[src/rtl/urv_mem_arbiter.sv]
// Arbitrates one single-port memory bus between the uRV fetch and data ports.
// Data wins by default; a starvation counter forces a fetch after g_starve_limit data grants.
module urv_mem_arbiter #(
    parameter int unsigned g_starve_limit = 4
) (
    input  logic        clk_i,
    input  logic        rst_i,
    input  logic [31:0] im_addr_i,
    output logic [31:0] im_data_o,
    output logic        im_valid_o,
    input  logic [31:0] dm_addr_i,
    input  logic [31:0] dm_data_s_i,
    input  logic [3:0]  dm_data_select_i,
    input  logic        dm_load_i,
    input  logic        dm_store_i,
    output logic        dm_ready_o,
    output logic [31:0] dm_data_l_o,
    output logic        dm_load_done_o,
    output logic        dm_store_done_o,
    output logic [31:0] mem_addr_o,
    output logic [31:0] mem_data_o,
    output logic [3:0]  mem_sel_o,
    output logic        mem_we_o,
    output logic        mem_req_o,
    input  logic [31:0] mem_data_i,
    input  logic        mem_ack_i
);

    localparam int unsigned AW = 32;
    localparam int unsigned DW = 32;
    localparam int unsigned SW = 4;
    localparam int unsigned CW = 4;
    localparam logic [AW-1:0] WORD_MASK  = ~AW'(3);
    localparam logic [CW-1:0] STARVE_MAX = CW'(g_starve_limit);

    typedef enum logic [1:0] {ST_IDLE, ST_DATA, ST_FETCH} state_t;

    typedef struct packed {
        logic          we;
        logic [AW-1:0] addr;
        logic [DW-1:0] data;
        logic [SW-1:0] sel;
    } dreq_t;

    state_t        state_q, state_d;
    dreq_t         pend_q, pend_d;
    logic          pend_valid_q, pend_valid_d;
    logic          fb_valid_q, fb_valid_d;
    logic [AW-1:0] fb_addr_q, fb_addr_d;
    logic [DW-1:0] fb_data_q, fb_data_d;
    logic [CW-1:0] starve_q, starve_d;
    logic [AW-1:0] mem_addr_q, mem_addr_d;
    logic [DW-1:0] mem_data_q, mem_data_d;
    logic [SW-1:0] mem_sel_q, mem_sel_d;
    logic          mem_we_q, mem_we_d;
    logic          mem_req_q, mem_req_d;
    logic [DW-1:0] dm_data_l_q, dm_data_l_d;
    logic          load_done_q, load_done_d;
    logic          store_done_q, store_done_d;
    logic          fetch_want;

    // Buffer hit is combinational so a branch invalidates the word immediately.
    assign im_valid_o      = fb_valid_q && (fb_addr_q == (im_addr_i & WORD_MASK));
    assign im_data_o       = fb_data_q;
    assign fetch_want      = !im_valid_o;
    assign dm_ready_o      = !pend_valid_q;
    assign dm_data_l_o     = dm_data_l_q;
    assign dm_load_done_o  = load_done_q;
    assign dm_store_done_o = store_done_q;
    assign mem_addr_o      = mem_addr_q;
    assign mem_data_o      = mem_data_q;
    assign mem_sel_o       = mem_sel_q;
    assign mem_we_o        = mem_we_q;
    assign mem_req_o       = mem_req_q;

    always_comb begin
        state_d      = state_q;
        pend_d       = pend_q;
        pend_valid_d = pend_valid_q;
        fb_valid_d   = fb_valid_q;
        fb_addr_d    = fb_addr_q;
        fb_data_d    = fb_data_q;
        starve_d     = starve_q;
        mem_addr_d   = mem_addr_q;
        mem_data_d   = mem_data_q;
        mem_sel_d    = mem_sel_q;
        mem_we_d     = mem_we_q;
        mem_req_d    = mem_req_q;
        dm_data_l_d  = dm_data_l_q;
        load_done_d  = 1'b0;
        store_done_d = 1'b0;

        // Capture a data request; store wins when both strobes are high.
        if (!pend_valid_q && (dm_load_i || dm_store_i)) begin
            pend_valid_d = 1'b1;
            pend_d.we    = dm_store_i;
            pend_d.addr  = dm_addr_i & WORD_MASK;
            pend_d.data  = dm_data_s_i;
            pend_d.sel   = dm_store_i ? dm_data_select_i : SW'(4'hF);
        end

        case (state_q)
            ST_IDLE: begin
                if (pend_valid_q && ((starve_q < STARVE_MAX) || !fetch_want)) begin
                    state_d    = ST_DATA;
                    mem_req_d  = 1'b1;
                    mem_addr_d = pend_q.addr;
                    mem_data_d = pend_q.data;
                    mem_sel_d  = pend_q.sel;
                    mem_we_d   = pend_q.we;
                    if (fetch_want && (starve_q < STARVE_MAX)) begin
                        starve_d = starve_q + CW'(1);
                    end
                end else if (fetch_want) begin
                    state_d    = ST_FETCH;
                    mem_req_d  = 1'b1;
                    mem_addr_d = im_addr_i & WORD_MASK;
                    mem_sel_d  = SW'(4'hF);
                    mem_we_d   = 1'b0;
                    starve_d   = '0;
                end
            end
            ST_DATA: begin
                if (mem_ack_i) begin
                    state_d      = ST_IDLE;
                    mem_req_d    = 1'b0;
                    mem_we_d     = 1'b0;
                    pend_valid_d = 1'b0;
                    if (pend_q.we) begin
                        store_done_d = 1'b1;
                    end else begin
                        load_done_d = 1'b1;
                        dm_data_l_d = mem_data_i;
                    end
                end
            end
            ST_FETCH: begin
                // Written even if the CPU branched away; the hit compare rejects it.
                if (mem_ack_i) begin
                    state_d    = ST_IDLE;
                    mem_req_d  = 1'b0;
                    fb_valid_d = 1'b1;
                    fb_addr_d  = mem_addr_q;
                    fb_data_d  = mem_data_i;
                end
            end
            default: state_d = ST_IDLE;
        endcase
    end

    always_ff @(posedge clk_i) begin
        if (rst_i) begin
            state_q      <= ST_IDLE;
            pend_q       <= '0;
            pend_valid_q <= 1'b0;
            fb_valid_q   <= 1'b0;
            fb_addr_q    <= '0;
            fb_data_q    <= '0;
            starve_q     <= '0;
            mem_addr_q   <= '0;
            mem_data_q   <= '0;
            mem_sel_q    <= '0;
            mem_we_q     <= 1'b0;
            mem_req_q    <= 1'b0;
            dm_data_l_q  <= '0;
            load_done_q  <= 1'b0;
            store_done_q <= 1'b0;
        end else begin
            state_q      <= state_d;
            pend_q       <= pend_d;
            pend_valid_q <= pend_valid_d;
            fb_valid_q   <= fb_valid_d;
            fb_addr_q    <= fb_addr_d;
            fb_data_q    <= fb_data_d;
            starve_q     <= starve_d;
            mem_addr_q   <= mem_addr_d;
            mem_data_q   <= mem_data_d;
            mem_sel_q    <= mem_sel_d;
            mem_we_q     <= mem_we_d;
            mem_req_q    <= mem_req_d;
            dm_data_l_q  <= dm_data_l_d;
            load_done_q  <= load_done_d;
            store_done_q <= store_done_d;
        end
    end

endmodule

[config.mk]
export PLATFORM = asap7
export DESIGN_NAME = urv_mem_arbiter
export DESIGN_NICKNAME = d
export VERILOG_FILES = /design/src/rtl/urv_mem_arbiter.sv
export SDC_FILE = /design/constraint.sdc
export NUM_CORES = 1
export LEC_CHECK = 0
export BUFFER_PORTS_ARGS = -buffer_cell BUFx2_ASAP7_75t_R
export CELL_PAD_IN_SITES_DETAIL_PLACEMENT = 1
export CELL_PAD_IN_SITES_GLOBAL_PLACEMENT = 2
export CORE_MARGIN = 1.5
export CORE_UTILIZATION = 36
export CORNER = TC
export DETAILED_ROUTE_END_ITERATION = 7
export PLACE_DENSITY_LB_ADDON = 0.25
export RECOVER_POWER = 25
export SLEW_MARGIN = 20
export SYNTH_ARGS = -nofsm -noshare
export SYNTH_HDL_FRONTEND = slang
export SYNTH_SLANG_ARGS = --single-unit
[constraint.sdc]
# times in ps, capacitances in fF
create_clock -name clk_i -period 430 [get_ports clk_i]
set_clock_uncertainty 15 [all_clocks]
set_input_delay 43 -clock clk_i [delete_from_list [all_inputs] [get_ports clk_i]]
set_output_delay 43 -clock clk_i [all_outputs]
set_load 2 [all_outputs]
[asap7_excerpts/config.mk]
# Excerpt of asap7/config.mk
# A value set with ?= is a default, which the design's own settings replace.
export DONT_USE_CELLS          = *x1p*_ASAP7* *xp*_ASAP7*
export DONT_USE_CELLS          += SDF* ICG*
export MIN_ROUTING_LAYER       ?= M2
export MIN_CLK_ROUTING_LAYER   ?= M4
export MAX_ROUTING_LAYER       ?= M7
[asap7_excerpts/tech.lef]
# Excerpt of asap7/lef/asap7_tech_1x_201209.lef
LAYER M1
  TYPE ROUTING ;
  DIRECTION VERTICAL ;
  PITCH 0.036 ;
  WIDTH 0.018 ;
END M1
LAYER M2
  TYPE ROUTING ;
  DIRECTION HORIZONTAL ;
  WIDTH 0.018 ;
  PITCH 0.045 0.036 ;
END M2
LAYER M3
  TYPE ROUTING ;
  DIRECTION VERTICAL ;
  PITCH 0.036 ;
  WIDTH 0.018 ;
END M3
LAYER M4
  TYPE ROUTING ;
  DIRECTION HORIZONTAL ;
  PITCH 0.048 ;
  WIDTH 0.024 ;
END M4
LAYER M5
  TYPE ROUTING ;
  DIRECTION VERTICAL ;
  PITCH 0.048 ;
  WIDTH 0.024 ;
END M5
LAYER M6
  TYPE ROUTING ;
  DIRECTION HORIZONTAL ;
  PITCH 0.064 ;
  WIDTH 0.032 ;
END M6
LAYER M7
  TYPE ROUTING ;
  DIRECTION VERTICAL ;
  PITCH 0.064 ;
  WIDTH 0.032 ;
  TYPE ROUTING ;
  DIRECTION VERTICAL ;
END M7
# Excerpt of asap7/lef/asap7sc7p5t_28_R_1x_220121a.lef
SITE asap7sc7p5t
  CLASS CORE ;
  SIZE 0.054 BY 0.270 ;
END asap7sc7p5t
[asap7_excerpts/setRC.tcl]
# Excerpt of asap7/setRC.tcl
# Resistance in kohm and capacitance in fF, per um of wire. Final timing uses extracted values instead.
set_layer_rc -layer M2 -resistance 4.62311E-02 -capacitance 1.84542E-01
set_layer_rc -layer M3 -resistance 3.63251E-02 -capacitance 1.53955E-01
set_layer_rc -layer M4 -resistance 2.03083E-02 -capacitance 1.89434E-01
set_layer_rc -layer M5 -resistance 1.93005E-02 -capacitance 1.71593E-01
set_layer_rc -layer M6 -resistance 1.18619E-02 -capacitance 1.76146E-01
set_layer_rc -layer M7 -resistance 1.25311E-02 -capacitance 1.47030E-01
set_wire_rc -signal -resistance 3.23151E-02 -capacitance 1.73323E-01
set_wire_rc -clock -resistance 5.13971E-02 -capacitance 1.44549E-01
[asap7_excerpts/cells.lib]
/* Parts of the Liberty data used for synthesis and timing (excerpt, values as in the source). It
   holds, for a selection of cell families, the type with the most instances after synthesis of run
   1. Some cells of the worst setup path after layout of run 1 are included. Some of that path's
   arcs have their delay table, with only the index points near the path's slews and loads. Where
   several tables fit an arc's edges, the slowest sets its delay; tables that set no delay on this
   path are left out. The other tables are samples, cut to their first index points. Units and
   nominal conditions, the same in each file, are given once. Everything else is left out. */
/* asap7/lib/NLDM/asap7sc7p5t_INVBUF_RVT_TT_nldm_220122.lib.gz */
library (asap7sc7p5t_INVBUF_RVT_TT_nldm_211120) {
  delay_model : table_lookup;
  capacitive_load_unit (1,ff);
  leakage_power_unit : "1pW";
  time_unit : "1ps";
  voltage_unit : "1V";
  nom_temperature : 25;
  nom_voltage : 0.7;
  operating_conditions (PVT_0P7V_25C) {
    process : 1;
    temperature : 25;
    voltage : 0.7;
  }
  lu_table_template (delay_template_7x7_x1) {
    variable_1 : input_net_transition;
    variable_2 : total_output_net_capacitance;
  }
  cell (BUFx3_ASAP7_75t_R) {
    area : 0.08748;
    pin (Y) {
      direction : output;
      function : "A";
      timing () {
        related_pin : "A";
        timing_sense : positive_unate;
        timing_type : combinational;
        cell_rise (delay_template_7x7_x1) {
          index_1 ("10, 20");
          index_2 ("1.44, 2.88");
          values ( \
            "17.108, 19.5031", \
            "20.3993, 22.7706" \
          );
        }
      }
    }
    pin (A) {
      direction : input;
      capacitance : 0.62959;
    }
  }
  cell (INVx1_ASAP7_75t_R) {
    area : 0.04374;
    leakage_power () {
      value : 51.1588;
    }
    pin (Y) {
      direction : output;
      function : "!A";
      timing () {
        related_pin : "A";
        timing_sense : negative_unate;
        timing_type : combinational;
        cell_rise (delay_template_7x7_x1) {
          index_1 ("20, 40");
          index_2 ("0.72, 1.44, 2.88");
          values ( \
            "11.5932, 15.2686, 21.1646", \
            "15.6899, 20.6986, 28.2361" \
          );
        }
      }
    }
    pin (A) {
      direction : input;
      capacitance : 0.619928;
    }
  }
}
/* asap7/lib/NLDM/asap7sc7p5t_OA_RVT_TT_nldm_211120.lib.gz */
library (asap7sc7p5t_OA_RVT_TT_nldm_211120) {
  cell (OA211x2_ASAP7_75t_R) {
    area : 0.11664;
    leakage_power () {
      value : 158.446;
    }
    pin (Y) {
      direction : output;
      function : "(A1 * B * C) + (A2 * B * C)";
    }
    pin (A1) {
      direction : input;
      capacitance : 0.488092;
    }
    pin (A2) {
      direction : input;
      capacitance : 0.516908;
    }
    pin (B) {
      direction : input;
      capacitance : 0.393812;
    }
    pin (C) {
      direction : input;
      capacitance : 0.404454;
    }
  }
}
/* asap7/lib/NLDM/asap7sc7p5t_SEQ_RVT_TT_nldm_220123.lib */
library (asap7sc7p5t_SEQ_RVT_TT_nldm_220123) {
  lu_table_template (delay_template_7x7) {
    variable_1 : input_net_transition;
    variable_2 : total_output_net_capacitance;
  }
  power_lut_template (passive_power_template_7x1) {
    variable_1 : input_transition_time;
  }
  cell (DFFHQNx1_ASAP7_75t_R) {
    area : 0.2916;
    leakage_power () {
      value : 229.737;
    }
    pin (QN) {
      direction : output;
      function : "IQN";
      timing () {
        related_pin : "CLK";
        timing_sense : non_unate;
        timing_type : rising_edge;
        cell_rise (delay_template_7x7) {
          index_1 ("5, 10, 20");
          index_2 ("1.44, 2.88");
          values ( \
            "51.7585, 59.6949", \
            "53.4897, 61.4278", \
            "56.7494, 64.6866" \
          );
        }
      }
    }
    pin (CLK) {
      direction : input;
      capacitance : 0.474736;
      internal_power () {
        when : "(!D * !QN)";
        fall_power (passive_power_template_7x1) {
          index_1 ("5, 10");
          values ( \
            "0.573837, 0.570405" \
          );
        }
      }
    }
    pin (D) {
      direction : input;
      capacitance : 0.558822;
    }
    ff (IQN,IQNN) {
      clocked_on : "CLK";
      next_state : "!D";
    }
  }
}
/* asap7/lib/NLDM/asap7sc7p5t_SIMPLE_RVT_TT_nldm_211120.lib.gz */
library (asap7sc7p5t_SIMPLE_RVT_TT_nldm_211120) {
  lu_table_template (delay_template_7x7_x1) {
    variable_1 : input_net_transition;
    variable_2 : total_output_net_capacitance;
  }
  cell (OR4x1_ASAP7_75t_R) {
    area : 0.10206;
    pin (Y) {
      direction : output;
      function : "(A) + (B) + (C) + (D)";
      timing () {
        related_pin : "A";
        timing_sense : positive_unate;
        timing_type : combinational;
        cell_fall (delay_template_7x7_x1) {
          index_1 ("10, 20");
          index_2 ("1.44, 2.88");
          values ( \
            "36.6141, 43.2247", \
            "38.9533, 45.5377" \
          );
        }
      }
      timing () {
        related_pin : "C";
        timing_sense : positive_unate;
        timing_type : combinational;
        cell_fall (delay_template_7x7_x1) {
          index_1 ("10, 20");
          index_2 ("0.72, 1.44, 2.88");
          values ( \
            "37.0221, 41.0928, 47.6996", \
            "39.0437, 43.1296, 49.7185" \
          );
        }
      }
      timing () {
        related_pin : "D";
        timing_sense : positive_unate;
        timing_type : combinational;
        cell_fall (delay_template_7x7_x1) {
          index_1 ("10, 20");
          index_2 ("0.72, 1.44");
          values ( \
            "37.6846, 41.7428", \
            "39.549, 43.6281" \
          );
        }
      }
    }
    pin (A) {
      direction : input;
      capacitance : 0.596175;
    }
    pin (B) {
      direction : input;
      capacitance : 0.551855;
    }
    pin (C) {
      direction : input;
      capacitance : 0.547777;
    }
    pin (D) {
      direction : input;
      capacitance : 0.567232;
    }
  }
  cell (XNOR2x2_ASAP7_75t_R) {
    area : 0.16038;
    pin (Y) {
      direction : output;
      function : "(A * B) + (!A * !B)";
      timing () {
        related_pin : "B";
        timing_sense : negative_unate;
        timing_type : combinational;
        when : "!A";
        cell_fall (delay_template_7x7_x1) {
          index_1 ("10, 20, 40");
          index_2 ("1.44, 2.88");
          values ( \
            "35.6131, 39.2336", \
            "38.2382, 41.883", \
            "42.1618, 45.8018" \
          );
        }
      }
    }
    pin (A) {
      direction : input;
      capacitance : 0.972655;
    }
    pin (B) {
      direction : input;
      capacitance : 0.940348;
    }
  }
}
== After elaboration in Yosys (flattened, before gate mapping) ==
Index checks and enable logic that the tools add are counted.
W data, S select, Z words.

* Logic and storage cells: 76
* Memory bits (read-only): 0
* Memories: 0
* Register bits after elaboration: 243
* Output and inout port bits: 138
* Input bits: 137
* Memory bits (writable): 0
* Latch bits: 0

* Eq/ne operators: 8
* Bitwise gates (word level): 3
* Divide/modulo/power cells: 0
* Add/subtract/negate cells: 1
* Order comparisons: 1
* Multiply operators: 0
* Shift-type cells: 0
* Reduce and logical (&&, ||, !) cells: 21
* Multiplexer cells: 24

{| class="wikitable"
|+ Operator list
! operator !! number
|-
| $mux W32 || 2
|-
| $eq A32 B32 Y1 || 1
|-
| $mux W4 || 6
|-
| $reduce_and A3 Y1 || 4
|-
| $mux W1 || 10
|-
| $reduce_and A2 Y1 || 4
|-
| $mux W2 || 3
|-
| $ne A2 B1 Y1 const B || 3
|-
| $add A4 B1 Y4 const B || 1
|-
| $logic_and A1 B1 Y1 || 4
|-
| $lt A4 B3 Y1 const B || 1
|-
| $pmux W1 S2 || 2
|-
| $pmux W2 S2 || 1
|-
| $reduce_bool A2 Y1 || 2
|-
| $ne A3 B3 Y1 const B || 1
|-
| $not A1 Y1 || 3
|-
| $reduce_or A3 Y1 || 1
|-
| $eq A2 B1 Y1 const B || 1
|-
| $eq A2 B2 Y1 const B || 1
|-
| $logic_not A1 Y1 || 2
|-
| $logic_not A2 Y1 || 1
|-
| $logic_or A1 B1 Y1 || 2
|-
| $ne A2 B2 Y1 const B || 1
|-
| $reduce_or A2 Y1 || 1
|}

== Logic depth before layout (Yosys ltp) ==
Gate-level depths: netlist of run 1.

* Depth after elaboration: 6
* Depth in mapped cells: 8
* Depth with buffers taken out: 6

== Least setup slack after synthesis of run 1 ==
No wires, ideal clock.

* Path kind: reg-to-reg
* From: register fb_addr_q[6]
* To: register starve_q[1]
* Setup time: 20.6 ps
* Arrival time: 307.7 ps
* Cell stages (with the launch flop): 9
* Data required time: 394.4 ps
* Setup slack: 86.7 ps
* Buffers on the path: 2
* Clock period less this slack: 343.3 ps
* Path through: DFFHQNx1 AO22x1 OR5x1 OR4x1 NOR3x1 BUFx6f BUFx6f OR3x1 AND4x1

* Word-level cells in the longest chain between the ends: 6
* Elaborated cells between the ends (all ways): 10
* Classes of those cells: eq/ne: 3; mux: 1; reduce/logical: 6

{| class="wikitable"
|+ RTL lines
! item !! line !! source
|-
| start: declaration || 49 || <nowiki>logic [AW-1:0] fb_addr_q, fb_addr_d;</nowiki>
|-
| start signal: assignment || 173 || <nowiki>fb_addr_q <= fb_addr_d;</nowiki>
|-
| $eq A32 B32 Y1 * || 63 || <nowiki>assign im_valid_o = fb_valid_q && (fb_addr_q == (im_addr_i & WORD_MASK));</nowiki>
|-
| $logic_and A1 B1 Y1 * || 63 ||
|-
| $logic_or A1 B1 Y1 or $logic_not A1 Y1 (tied branches) || 104, 65 ||
|-
| $logic_and A1 B1 Y1 (on tied branches) || 104, 111 ||
|-
| $ne A2 B1 Y1 (no line) || n/a ||
|-
| $reduce_and A3 Y1 (no line) || n/a ||
|-
| end signal: assignment || 175 || <nowiki>starve_q <= starve_d;</nowiki>
|-
| end: declaration || 51 || <nowiki>logic [CW-1:0] starve_q, starve_d;</nowiki>
|}

Every way passes the cells marked *; elsewhere a longest branch is shown, timed or not.
A chain may end at the register's enable or synchronous reset.

== Worst setup path in the final report of run 1 ==
* From: register fb_addr_q[7]
* To: output port im_valid_o

* Word-level cells in the longest chain between the ends: 2

{| class="wikitable"
|+ RTL lines
! item !! line !! source
|-
| $eq A32 B32 Y1 || 63 ||
|-
| $logic_and A1 B1 Y1 || 63 ||
|-
| end: declaration || 10 || <nowiki>output logic im_valid_o,</nowiki>
|}

Every way passes these cells.

== The excerpt's cells in the synthesized netlist of run 1 ==
{| class="wikitable"
|+ Cells by type
! cell !! number !! area (um^2)
|-
| DFFHQNx1 || 239 || 69.692
|-
| INVx1 || 180 || 7.873
|-
| OA211x2 || 160 || 18.662
|-
| OR4x1 || 18 || 1.837
|-
| XNOR2x2 || 16 || 2.566
|-
| BUFx3 || 6 || 0.525
|-
| types not in the excerpt (28) || 496 || 54.310
|-
| all cells || 1115 || 155.467
|}

== Cell delays on the worst setup path of the routed design of run 1 ==
Extracted parasitics: loads include the wires, and delays are computed at the effective capacitance, not at the whole load.

* Path kind: reg-to-output
* Launch clock arrival: 104.3 ps

{| class="wikitable"
|+ Arc by arc
! cell !! arc !! edge in and out !! input wire delay (ps) !! input slew (ps) !! load (fF) !! arc delay (ps) !! arrival at the output (ps)
|-
| DFFHQNx1 || CLK to QN || rise to rise || 0.0 || 16.9 || 1.79 || 57.6 || 161.9
|-
| XNOR2x2 || B to Y || rise to fall || 0.1 || 27.9 || 2.70 || 42.6 || 204.6
|-
| OR4x1 || C to Y || fall to fall || 0.8 || 17.0 || 0.77 || 38.7 || 244.1
|-
| OR4x1 || D to Y || fall to fall || 0.1 || 14.2 || 1.07 || 40.4 || 284.5
|-
| OR4x1 || A to Y || fall to fall || 0.1 || 16.5 || 2.06 || 40.8 || 325.5
|-
| INVx1 || A to Y || fall to rise || 0.3 || 24.1 || 1.34 || 15.7 || 341.5
|-
| BUFx3 || A to Y || rise to rise || 0.3 || 18.2 || 2.28 || 21.1 || 362.9
|}

* Arrival time: 363.2 ps
* Data required time: 372.0 ps
* Setup slack: 8.8 ps

==> results.md, run 1 <==
* Synth Register Bits at approximately 240
* TNS Setup at 0 ps
* Io pins at between 200 and 300
* Fin. max-slew vios at 100
* Clock Tree Buf Depth at 3
* Post-synth top area share at 44.8%
* Design area at around 220 um2
* Fmax at around 2400 MHz
* # port buffers at ~270
* Area Growth Syn to Fin at 38.4%
* Total Wirelength at around 4800 um
* # DRC at 0
* Initial Utilization at between 30 and 40%
* Worst Hold Class: in -> reg
* RSZ-0062 raised after global routing: yes
* CP arrival at 363 ps
* Gr ovfl total at 0
* Crit. End Element: output pin
* Diode count at 0
* Die Span Y at 23.8 um
* Sequential Area at about 70 um2
* Vias in the first global route at ~13000
* Area of the multi-input gates at 69.8 um2
* Leak at around 190 nW
* All-Layer GR Usage at under 10%
* Critical Path Source Type: register
* Mapped Area at between 150 and 200 um2
* Psw at a little under 0.5 mW
* Fin nets at ~2000
* Global-route wire length before repair at 6940 um
* Clock network fraction of total power at 30.4%
* Mean post-synth cell area at ~0.14 um2
* M2 Routed Length at 1860 um
* Share of cells above drive strength 1 at between 50% and 60%
* PD cells at 8280 mW/mm2
* Top post-synthesis cells by area: DFFHQNx1 45%, OA211x2 12%, AOI221x1 8.7%, NAND2x1 5.4%, INVx1 5.1%
* Placed cell area at 174 um2
* Post-route setup slack at around 9 ps
* Largest net degree at the start of global routing at 101
* Sw frac at roughly 28%
* Clk slew on worst S/H paths at 17 ps
* Synth Instances at between 1000 and 1500
* Status: finished, violations left
* Clock H-tree levels at 1
* CP required at ~370 ps
* Cell Int Power at approximately 1.3 mW
* Commonest non-fill, non-tap cell in the layout: BUFx2
* Vias per Instance at between 6 and 7
* Final setup fails at 0
* Die ar. at between 500 and 600 um2
* Worst-path fanout max at 2
* Detail Placement HPWL at 2950 um
* M4 routed WL at 455 um
* Type of the worst setup path: reg -> out
* Largest area contributor in the netlist: DFFHQNx1
* Worst-skew pair later-pin latency at 105 ps
* M3 WL at between 2000 and 2500 um
* Clock root cell: BUFx4
* Row count at 76
* Commonest cells after routing, fill and taps aside: 728 x BUFx2, 239 x DFFHQNx1, 179 x INVx1
* Gate power share at around a quarter
* Final period util at a little over nine tenths
* Post-place setup slack at 34.6 ps
* GP Congestion at 0.551
* Cell variety after synth at 34
* ANT nets after route at 0
* Final hold viol count at 0
* Yosys warnings at 1
* Via Count at 13600
* First drt pass iteration count at 4
* Fillers at about 3000
* Worst-margin pin slew at 385 ps
* MaxCap Viol Count at 1
* Die Wd at between 20 and 25 um
* VDD IR-drop max at around 4 mV
* Failing checks: max-capacitance violations, max-slew violations
* TritonCTS buffer count at 30
* Sequential share of power at ~45%
* Max transition margin at -20.4%
* Post-layout minimum cycle time at about 420 ps
* Sequential share of the synthesized area at between 40 and 50%
* CTS tree: done
* Iter 0 DRT Violations at ~290
* Wirelength per Cell at between 2 and 2.5 um
* Core area at approximately 430 um2
* CTS Sinks at around 240
==> critical path, cell delays in order (launching register included) <==
cell	delay (ps)
DFFHQNx1	58
XNOR2x2	43
OR4x1	39
OR4x1	40
OR4x1	41
INVx1	16
BUFx3	21
==> metal layers <==
metal	vias to the layer above	global-route usage, %	share of wire, %
M1	5254	-	-
M6	0	0	0
M7	-	0	0
M5	0	2.64	4.2
M2	7472	21.1	39
M4	178	4.28	9.5
M3	725	18.8	47
==> through the flow <==
step,hold WS (ps),total power [mW],util [%],std cells
6_report,7.52,1.78,50.6,1977
3_3_place_gp,43.2,1.17,40.9,1462
4_1_cts,-47.3,1.76,47.9,1826
3_5_place_dp,43.3,1.17,40.9,1462
2_1_floorplan,36.6,1.07,-,1116
5_1_grt,-0.181,1.84,50.6,1977
==> cell type report <==
class | count | share of cell area [%]
clock buffers | 52 | 3.35
inverters | 180 | 3.67
multi-input cells | 598 | 32.5
flip-flops and latches | 239 | 32.4
well taps | 152 | 2.06
tie cells | 2 | 0.0407
repair buffers | 754 | 26.0
==> timing repair <==
action / CTS / global route
endpoints found under the setup margin: 1 / 24
pin swaps: 1 / 3
setup buffers: 7 / 7
hold buffers: 305 / 144
gates resized for setup: 0 / 4
endpoints found under the hold margin: 167 / 78
cloned: 0 / 0
==> worst paths after layout <==
path / start / end / slack [ps] / cells past startpoint
hold / removal: dm_store_i / pend_q[68] / 8 / 4
hold reg to reg: fb_valid_q / fb_valid_q / 43 / 1
setup / recovery: fb_addr_q[7] / im_valid_o / 9 / 6
setup reg to reg: fb_addr_q[20] / mem_addr_o[13] / 20 / 9
==> power by group through the flow <==
stage	Clock [mW]	Sequential [mW]	Combinational [mW]
final	0.542	0.794	0.445
after global routing	0.574	0.797	0.469
after CTS	0.550	0.794	0.415
after detailed placement	0	0.815	0.354
after global placement	0	0.815	0.352
after floorplan	0	0.809	0.264
==> cells in the mapped netlist <==
| master | number |
|---|---|
| NAND2x1 | 96 |
| AND3x1 | 42 |
| AO21x1 | 39 |
| OR4x1 | 18 |
| NAND2x2 | 1 |
| AOI211x1 | 5 |
| AND4x1 | 2 |
| BUFx12f | 3 |
| OA33x2 | 1 |
| OA211x2 | 160 |
| INVx1 | 180 |
| OR2x2 | 37 |
| BUFx3 | 6 |
| NOR3x1 | 1 |
| DFFHQNx1 | 239 |
| OA21x2 | 1 |
| XNOR2x1 | 2 |
| NOR2x1 | 11 |
| OR3x2 | 1 |
| AOI221x1 | 66 |
| XNOR2x2 | 16 |
| OR5x1 | 4 |
| OAI21x1 | 4 |
| AO221x1 | 32 |
| AOI21x1 | 2 |
| OA31x2 | 1 |
| OAI22x1 | 2 |
| OR3x1 | 6 |
| NOR2x2 | 1 |
| AND2x2 | 41 |
| BUFx2 | 82 |
| TIELOx1 | 1 |
| BUFx6f | 6 |
| AO22x1 | 6 |
==> registers in the layout, indices dropped and copies added (netlist names) <==
| name | count |
|---|---|
| im_data_o | 32 |
| mem_sel_o | 4 |
| mem_data_o | 32 |
| mem_req_o | 1 |
| dm_load_done_o | 1 |
| mem_we_o | 1 |
| state_q | 2 |
| pend_valid_q | 1 |
| pend_q | 67 |
| starve_q | 4 |
| fb_addr_q | 30 |
| mem_addr_o | 30 |
| fb_valid_q | 1 |
| dm_data_l_o | 32 |
| dm_store_done_o | 1 |
==> kinds of logic (layout without fill, tap and decap cells) <==
family | after synthesis | in the layout | share of synthesized area, %
compound gates | 319 | 319 | 27.9
xor+xnor | 18 | 18 | 1.88
buf+inv | 277 | 986 | 10.3
flops | 239 | 239 | 44.8
other cells | 1 | 2 | 0.0281
simple gates | 261 | 261 | 15.1
No activity file was read; power rests on OpenSTA's default activity.
==> run 2: changes to the inputs <==
--- a/config.mk
+++ b/config.mk
@@ -5,11 +5,12 @@
 export SDC_FILE = /design/constraint.sdc
 export NUM_CORES = 1
 export LEC_CHECK = 0
+export ABC_AREA = 1
 export BUFFER_PORTS_ARGS = -buffer_cell BUFx2_ASAP7_75t_R
 export CELL_PAD_IN_SITES_DETAIL_PLACEMENT = 1
 export CELL_PAD_IN_SITES_GLOBAL_PLACEMENT = 2
 export CORE_MARGIN = 1.5
-export CORE_UTILIZATION = 36
+export CORE_UTILIZATION = 35
 export CORNER = TC
 export DETAILED_ROUTE_END_ITERATION = 7
 export PLACE_DENSITY_LB_ADDON = 0.25
==> results.md, run 2 <==
* Diode count at 0 (unchanged)
* Largest net degree at the start of global routing at 91 (was 101)
* Detail Placement HPWL at 3100 um (was 2950 um)
* Synth Flop Type: DFFHQNx1 (unchanged)
* Wirelength per Cell at 2.31 um (was 2.42 um)
* Final setup fails at 0 (unchanged)
* Commonest non-fill, non-tap cell in the layout: BUFx2 (unchanged)
* Yosys warnings at 1 (unchanged)
* Via Count at 13400 (was 13600)
* Leak at 193 nW (was 189 nW)
* Crit path to: mem_data_o[11] (was im_valid_o)
* Worst Hold Class: in -> reg (unchanged)
* Cell with the most instances after synthesis: INVx1 (was DFFHQNx1)
* Async SR Flop Fraction at 0% (unchanged)
* Sw frac at 29.5% (was 27.7%)
* Worst-margin pin slew at 194 ps (was 385 ps)
* Fmax at 2490 MHz (was 2370 MHz)
* Setup Fix Bufs, Post-CTS at 0 (was 7)
* Psw at 0.534 mW (was 0.494 mW)
* Fin. max-slew vios at 0 (was 100)
* Vias in the first global route at 12900 (was 12600)
* Highest metal used: M5 (unchanged)
* Die ar. at 617 um2 (was 566 um2)
* Synth Instances at 1306 (was 1115)
* Synth Register Bits at 239 (unchanged)
* Clock Tree Buf Depth at 3 (unchanged)
* Top reg by flops: pend_q (unchanged)
* CTS resizes at 0 (unchanged)
* CP required at 486 ps (was 372 ps)
* Max transition margin at 39.5% (was -20.4%)
* Commonest cells after routing, fill and taps aside: 588 x BUFx2, 253 x INVx1, 239 x DFFHQNx1 (was 728 x BUFx2, 239 x DFFHQNx1, 179 x INVx1)
* Io pins at 275 (unchanged)
* Max FFs per register at 67 (unchanged)
* RSZ-0062 raised after global routing: no (was yes)
* VDD IR-drop max at 4.74 mV (was 3.98 mV)
* Clock network fraction of total power at 32.1% (was 30.4%)
* # DRC at 0 (unchanged)
* Post-synth top area share at 41.7% (was 44.8%)
* Sequential share of the synthesized area at 41.7% (was 44.8%)
* Mapped Area at 167 um2 (was 155 um2)
* Gr ovfl total at 0 (unchanged)
* Post-layout minimum cycle time at 402 ps (was 421 ps)
* Final Power at 1.81 mW (was 1.78 mW)
* CP arrival at 458 ps (was 363 ps)
* Setup slack, reg-to-reg at 28 ps (was 20 ps)
* Hold-fix buffers, CTS at 319 (was 305)
* # port buffers at 268 (unchanged)
* Initial Utilization at 35.4% (was 36.5%)
* Fin nets at 1978 (was 1942)
* ANT nets after route at 0 (unchanged)
* Die Wd at 24.8 um (was 23.8 um)
* Post-Layout Cell Count at 2011 (was 1977)
* Final period util at 93.4% (was 97.9%)
* M3 WL at 2100 um (was 2270 um)
* Type of the worst setup path: reg -> reg (was reg -> out)
* Gate power share at 25.3% (was 25.0%)
* CTS tree: done (unchanged)
* TritonCTS buffer count at 16 (was 30)
* Crit Reg-Reg Startpoint: fb_addr_q[30] (was fb_addr_q[20])
* Cell variety after synth at 35 (was 34)
* Row count at 80 (was 76)
* CTS Sinks at 239 (unchanged)
* Clk slew on worst S/H paths at 16 ps (was 17 ps)
* GP Congestion at 0.554 (was 0.551)
* MaxCap Viol Count at 0 (was 1)
* Cell Int Power at 1.28 mW (was 1.29 mW)
* M4 routed WL at 417 um (was 455 um)
* M2 Routed Length at 1970 um (was 1860 um)
* Iter 0 DRT Violations at 148 (was 291)
* Worst-path fanout max at 32 (was 2)
* Vias per Instance at 6.65 (was 6.89)
* All-Layer GR Usage at 8.86% (was 9.55%)
* DP Cell Count at 1662 (was 1462)
* Sequential share of power at 42.6% (was 44.6%)
* Mean post-synth cell area at 0.128 um2 (was 0.139 um2)
* Largest area contributor in the netlist: DFFHQNx1 (unchanged)
* Placed cell area at 186 um2 (was 174 um2)
* Critical Path Source Type: register (unchanged)
* PD cells at 8380 mW/mm2 (was 8280 mW/mm2)
* Die Span Y at 24.8 um (was 23.8 um)
* Area Growth Syn to Fin at 29.6% (was 38.4%)
* Total Wirelength at 4650 um (was 4790 um)
* Clock H-tree levels at 1 (unchanged)
* Design area at 216 um2 (was 215 um2)
* Status: complete, no violations (was finished, violations left)
* First drt pass iteration count at 4 (unchanged)
* Worst-skew pair later-pin latency at 87 ps (was 105 ps)
* Final hold viol count at 0 (unchanged)
* Clock root cell: BUFx8 (was BUFx4)
* Global-route wire length before repair at 7060 um (was 6940 um)
* Commonest cells in the synthesized netlist: 254 x INVx1, 239 x DFFHQNx1, 127 x OA21x2, 116 x NAND2x1, 100 x OA211x2 (was 239 x DFFHQNx1, 180 x INVx1, 160 x OA211x2, 96 x NAND2x1, 82 x BUFx2)
* Top post-synthesis cells by area: DFFHQNx1 42%, OA21x2 7.8%, OA211x2 7.0%, AOI21x1 6.9%, INVx1 6.7% (was DFFHQNx1 45%, OA211x2 12%, AOI221x1 8.7%, NAND2x1 5.4%, INVx1 5.1%)
* TNS Setup at 0 ps (unchanged)
* Share of cells above drive strength 1 at 49.2% (was 58.5%)
* Crit. End Element: register (was output pin)
* Worst r2r dst: mem_data_o[11] (was mem_addr_o[13])
* Worst reg2reg path depth at 11 (was 9)
* CP startpoint: fb_addr_q[30] (was fb_addr_q[7])
* Core area at 471 um2 (was 426 um2)
## run 2: cell count changes after synthesis, moves of 25 or more
| cell | previous run | this run |
|---|---|---|
| OA211x2 | 160 | 100 |
| NOR2x1 | 11 | 50 |
| AND3x1 | 42 | 6 |
| OR2x2 | 37 | 3 |
| OA21x2 | 1 | 127 |
| INVx1 | 180 | 254 |
| AO21x1 | 39 | 13 |
| AND2x2 | 41 | 16 |
| NAND3x1 | 0 | 36 |
| AO221x1 | 32 | 0 |
| AOI221x1 | 66 | 0 |
| OAI21x1 | 4 | 67 |
| AOI21x1 | 2 | 99 |
## run 2: worst min-delay path by stage
stage / to / start / slack, ps / cells after the start
global placement: starve_q[2] / starve_q[2] / 38 / 1
floorplan: starve_q[2] / starve_q[2] / 36 / 1
detailed placement: starve_q[2] / starve_q[2] / 38 / 1
global route: pend_q[67] / dm_addr_i[31] / 1 / 4
finish: pend_q[67] / dm_addr_i[31] / 5 / 4
CTS: pend_q[67] / dm_addr_i[31] / 0.6 / 4
## run 2: routing by layer
metal / global-route usage (%) / vias to the layer above
M7: 0 / -
M6: 0 / 0
M5: 2.06 / 0
M4: 3.20 / 158
M3: 17.3 / 597
M2: 20.8 / 7319
M1: - / 5302
## run 2: worst max-delay path, cell delays in order, from the launching register on
cell and delay (ps):
DFFHQNx1 69, AND2x2 27, NOR2x1 11, NAND2x1 16, NOR2x1 17, NAND2x2 18, NOR2x2 20, AOI21x1 26
NOR2x1 31, BUFx6f 40, NAND3x1 38, AOI21x1 17
## run 2: area by class of cell
class | count | area, um2
clock buffers | 25 | 6.66
clock inverters | 3 | 0.292
fillers | 3237 | 255
inverters | 256 | 11.3
multi-input cells | 714 | 77.4
flip-flops and latches | 239 | 69.7
well taps | 160 | 4.67
tie cells | 2 | 0.0875
repair buffers | 612 | 46.2
## run 2: logic make-up after synthesis
group,count (synthesis),synth area share (%)
AO/OA/AOI/OAI,416,27.9
buffers and inverters,352,11.9
AND/OR/NAND/NOR,283,17.1
flip-flops,239,41.7
XOR/XNOR,15,1.44
other,1,0.0262
## run 2: power groups by stage
stage	sequential, mW	clock (mW)	combinational [mW]
after floorplan	0.789	0	0.316
after global placement	0.793	0	0.403
after detailed placement	0.794	0	0.404
after CTS	0.773	0.591	0.461
after global routing	0.774	0.610	0.486
final	0.772	0.582	0.459
## run 2: through the flow
step	util [%]	hold slack, ps	setup WS, ps
floorplan	-	36.0	100
global placement	39.4	37.9	58.6
detailed placement	39.4	38.0	58.1
CTS	45.9	0.624	38.9
global route	45.9	1.27	22.2
finish	45.9	4.85	28.2
==> run 3: changes to the inputs <==
--- a/config.mk
+++ b/config.mk
@@ -7,6 +7,7 @@
 export LEC_CHECK = 0
 export ABC_AREA = 1
 export BUFFER_PORTS_ARGS = -buffer_cell BUFx2_ASAP7_75t_R
+export CAP_MARGIN = 30
 export CELL_PAD_IN_SITES_DETAIL_PLACEMENT = 1
 export CELL_PAD_IN_SITES_GLOBAL_PLACEMENT = 2
 export CORE_MARGIN = 1.5
==> constraint.sdc (replaced) <==
# times in ps, capacitances in fF
create_clock -name clk_i -period 415 [get_ports clk_i]
set_clock_uncertainty 15 [all_clocks]
set_input_delay 41.5 -clock clk_i [delete_from_list [all_inputs] [get_ports clk_i]]
set_output_delay 41.5 -clock clk_i [all_outputs]
set_load 2 [all_outputs]
==> results.md, run 3 (synthesized netlist as in run 2, its figures left out) <==
* Status: complete, no violations (unchanged)
* Worst reg2reg path depth at 11 (unchanged)
* Final period util at 92.4% (was 93.4%)
* Share of cells above drive strength 1 at 49.4% (was 49.2%)
* Final Power at 1.87 mW (was 1.81 mW)
* Clock H-tree levels at 1 (unchanged)
* M2 Routed Length at 1970 um (about the same)
* Commonest non-fill, non-tap cell in the layout: BUFx2 (unchanged)
* Io pins at 275 (unchanged)
* Gr ovfl total at 0 (unchanged)
* Post-layout minimum cycle time at 383 ps (was 402 ps)
* Placed cell area at 187 um2 (was 186 um2)
* Crit-path max cell delay at 70 ps (was 69 ps)
* First drt pass iteration count at 4 (unchanged)
* PD cells at 8630 mW/mm2 (was 8380 mW/mm2)
* MaxCap Viol Count at 0 (unchanged)
* Critical Path Source Type: register (unchanged)
* Fmax at 2610 MHz (was 2490 MHz)
* CP startpoint: fb_addr_q[3] (was fb_addr_q[30])
* Type of the worst setup path: reg -> reg (unchanged)
* Setup slack, reg-to-reg at 32 ps (was 28 ps)
* Final hold viol count at 0 (unchanged)
* Detail Placement HPWL at 3140 um (was 3100 um)
* Worst-margin pin slew at 202 ps (was 194 ps)
* Max transition margin at 37.0% (was 39.5%)
* ANT nets after route at 0 (unchanged)
* TNS Setup at 0 ps (unchanged)
* Worst-skew pair later-pin latency at 88 ps (was 87 ps)
* Crit path to: mem_data_o[4] (was mem_data_o[11])
* Crit-path slowest cell: DFFHQNx1 (unchanged)
* RSZ-0062 raised after global routing: no (unchanged)
* Wirelength per Cell at 2.31 um (about the same)
* Crit. End Element: register (unchanged)
* VDD IR-drop max at 4.99 mV (was 4.74 mV)
* CTS Sinks at 239 (unchanged)
* Row count at 80 (unchanged)
* Vias in the first global route at 13000 (was 12900)
* Die ar. at 617 um2 (unchanged)
* TritonCTS buffer count at 16 (unchanged)
* Clock root cell: BUFx8 (unchanged)
* Commonest cells after routing, fill and taps aside: 591 x BUFx2, 252 x INVx1, 239 x DFFHQNx1 (was 588 x BUFx2, 253 x INVx1, 239 x DFFHQNx1)
* Clock Tree Buf Depth at 3 (unchanged)
* Worst Hold Class: in -> reg (unchanged)
* Vias per Instance at 6.59 (was 6.65)
* M4 routed WL at 407 um (was 417 um)
* Worst-path fanout max at 15 (was 32)
* CP arrival at 431 ps (was 458 ps)
* Setup Fix Bufs, Post-CTS at 0 (unchanged)
* CTS tree: done (unchanged)
* Util after Layout at 46.1% (was 45.9%)
* Global-route wire length before repair at 7100 um (was 7060 um)
* Largest net degree at the start of global routing at 95 (was 91)
* All-Layer GR Usage at 8.86% (about the same)
* Total Wirelength at 4650 um (about the same)
* Core area at 471 um2 (unchanged)
* Clk slew on worst S/H paths at 20 ps (was 16 ps)
* Design area at 217 um2 (was 216 um2)
* Crit Reg-Reg Startpoint: fb_addr_q[3] (was fb_addr_q[30])
* Cell mode on critical path: NOR2x1 (unchanged)
* # DRC at 0 (unchanged)
* Area Growth Syn to Fin at 30.2% (was 29.6%)
* GP Congestion at 0.546 (was 0.554)
* Die Wd at 24.8 um (unchanged)
* Crit-path cells: NOR2x1, NOR2x1, NAND2x1, NOR2x1, NAND2x2, NOR2x2, AND2x4, OAI21x1, BUFx6f, OAI21x1, AOI21x1 (was AND2x2, NOR2x1, NAND2x1, NOR2x1, NAND2x2, NOR2x2, AOI21x1, NOR2x1, BUFx6f, NAND3x1, AOI21x1)
* Diode count at 0 (unchanged)
* Iter 0 DRT Violations at 203 (was 148)
* Max FFs per register at 67 (unchanged)
* Initial Utilization at 35.4% (unchanged)
* Final setup fails at 0 (unchanged)
* Fin nets at 1985 (was 1978)
* CP required at 463 ps (was 486 ps)
* Die Span Y at 24.8 um (unchanged)
* Via Count at 13300 (was 13400)
* Worst r2r dst: mem_data_o[4] (was mem_data_o[11])
* Top reg by flops: pend_q (unchanged)
* M3 WL at 2110 um (was 2100 um)
* Final hold slack at 2.79 ps (was 4.85 ps)
* # port buffers at 268 (unchanged)
* Fillers at 3189 (was 3237)
* Leak at 194 nW (was 193 nW)
* Fin. max-slew vios at 0 (unchanged)
run 3: worst min-delay path by stage:
stage,from,endpoint,depth (start not counted),slack [ps]
final,im_addr_i[18],mem_addr_o[18],5,3
after global routing,im_addr_i[19],mem_addr_o[19],5,2
after CTS,im_addr_i[20],mem_addr_o[20],5,0.01
after detailed placement,starve_q[2],starve_q[2],1,38
after global placement,starve_q[2],starve_q[2],1,38
after floorplan,im_addr_i[3],mem_addr_o[3],2,36
run 3: through the flow:
stage / setup slack [ps] / std cells
floorplan: 85.1 / 1307
global placement: 31.3 / 1670
detailed placement: 30.3 / 1670
CTS: 27.9 / 2015
global route: 16.0 / 2016
finish: 31.7 / 2016
run 3: worst max-delay path, delay by kind of cell, from the launching register on:
| family | cells | cell delay [ps] |
|---|---|---|
| AOI/OAI and AO/OA | 3 | 86 |
| DFF | 1 | 70 |
| buffers and inverters | 1 | 46 |
| and+or+nand+nor | 7 | 136 |
run 3: what timing repair did:
action | in CTS | in global routing
hold buffers | 319 | 1
endpoints found under the hold margin | 165 | 1
setup endpoints to repair | 0 | 0
gates resized for setup | 0 | 0
run 3: per-layer routing:
layer	part of all wire (%)	global-route usage [%]
M7	0	0
M6	0	0
M5	3.4	1.97
M4	8.7	3.13
M3	45	17.5
M2	42	20.7
run 3: area by class of cell:
cell class              instances  area (um2)  share of cell area, %
multi-input cells             714        77.4                   35.6
flip-flops and latches        239        69.7                   32.1
repair buffers                619        47.2                   21.7
inverters                     256        11.3                   5.22
clock buffers                  24        6.60                   3.04
well taps                     160        4.67                   2.15
clock inverters                 2       0.394                  0.181
tie cells                       2      0.0875                 0.0402
run 3: report_power, final:
part	leakage (nW)	total (mW)	switching [mW]	internal [mW]
Combinational	130	0.479	0.261	0.218
Clock	10.6	0.597	0.258	0.339
Sequential	53.5	0.799	0.0306	0.769
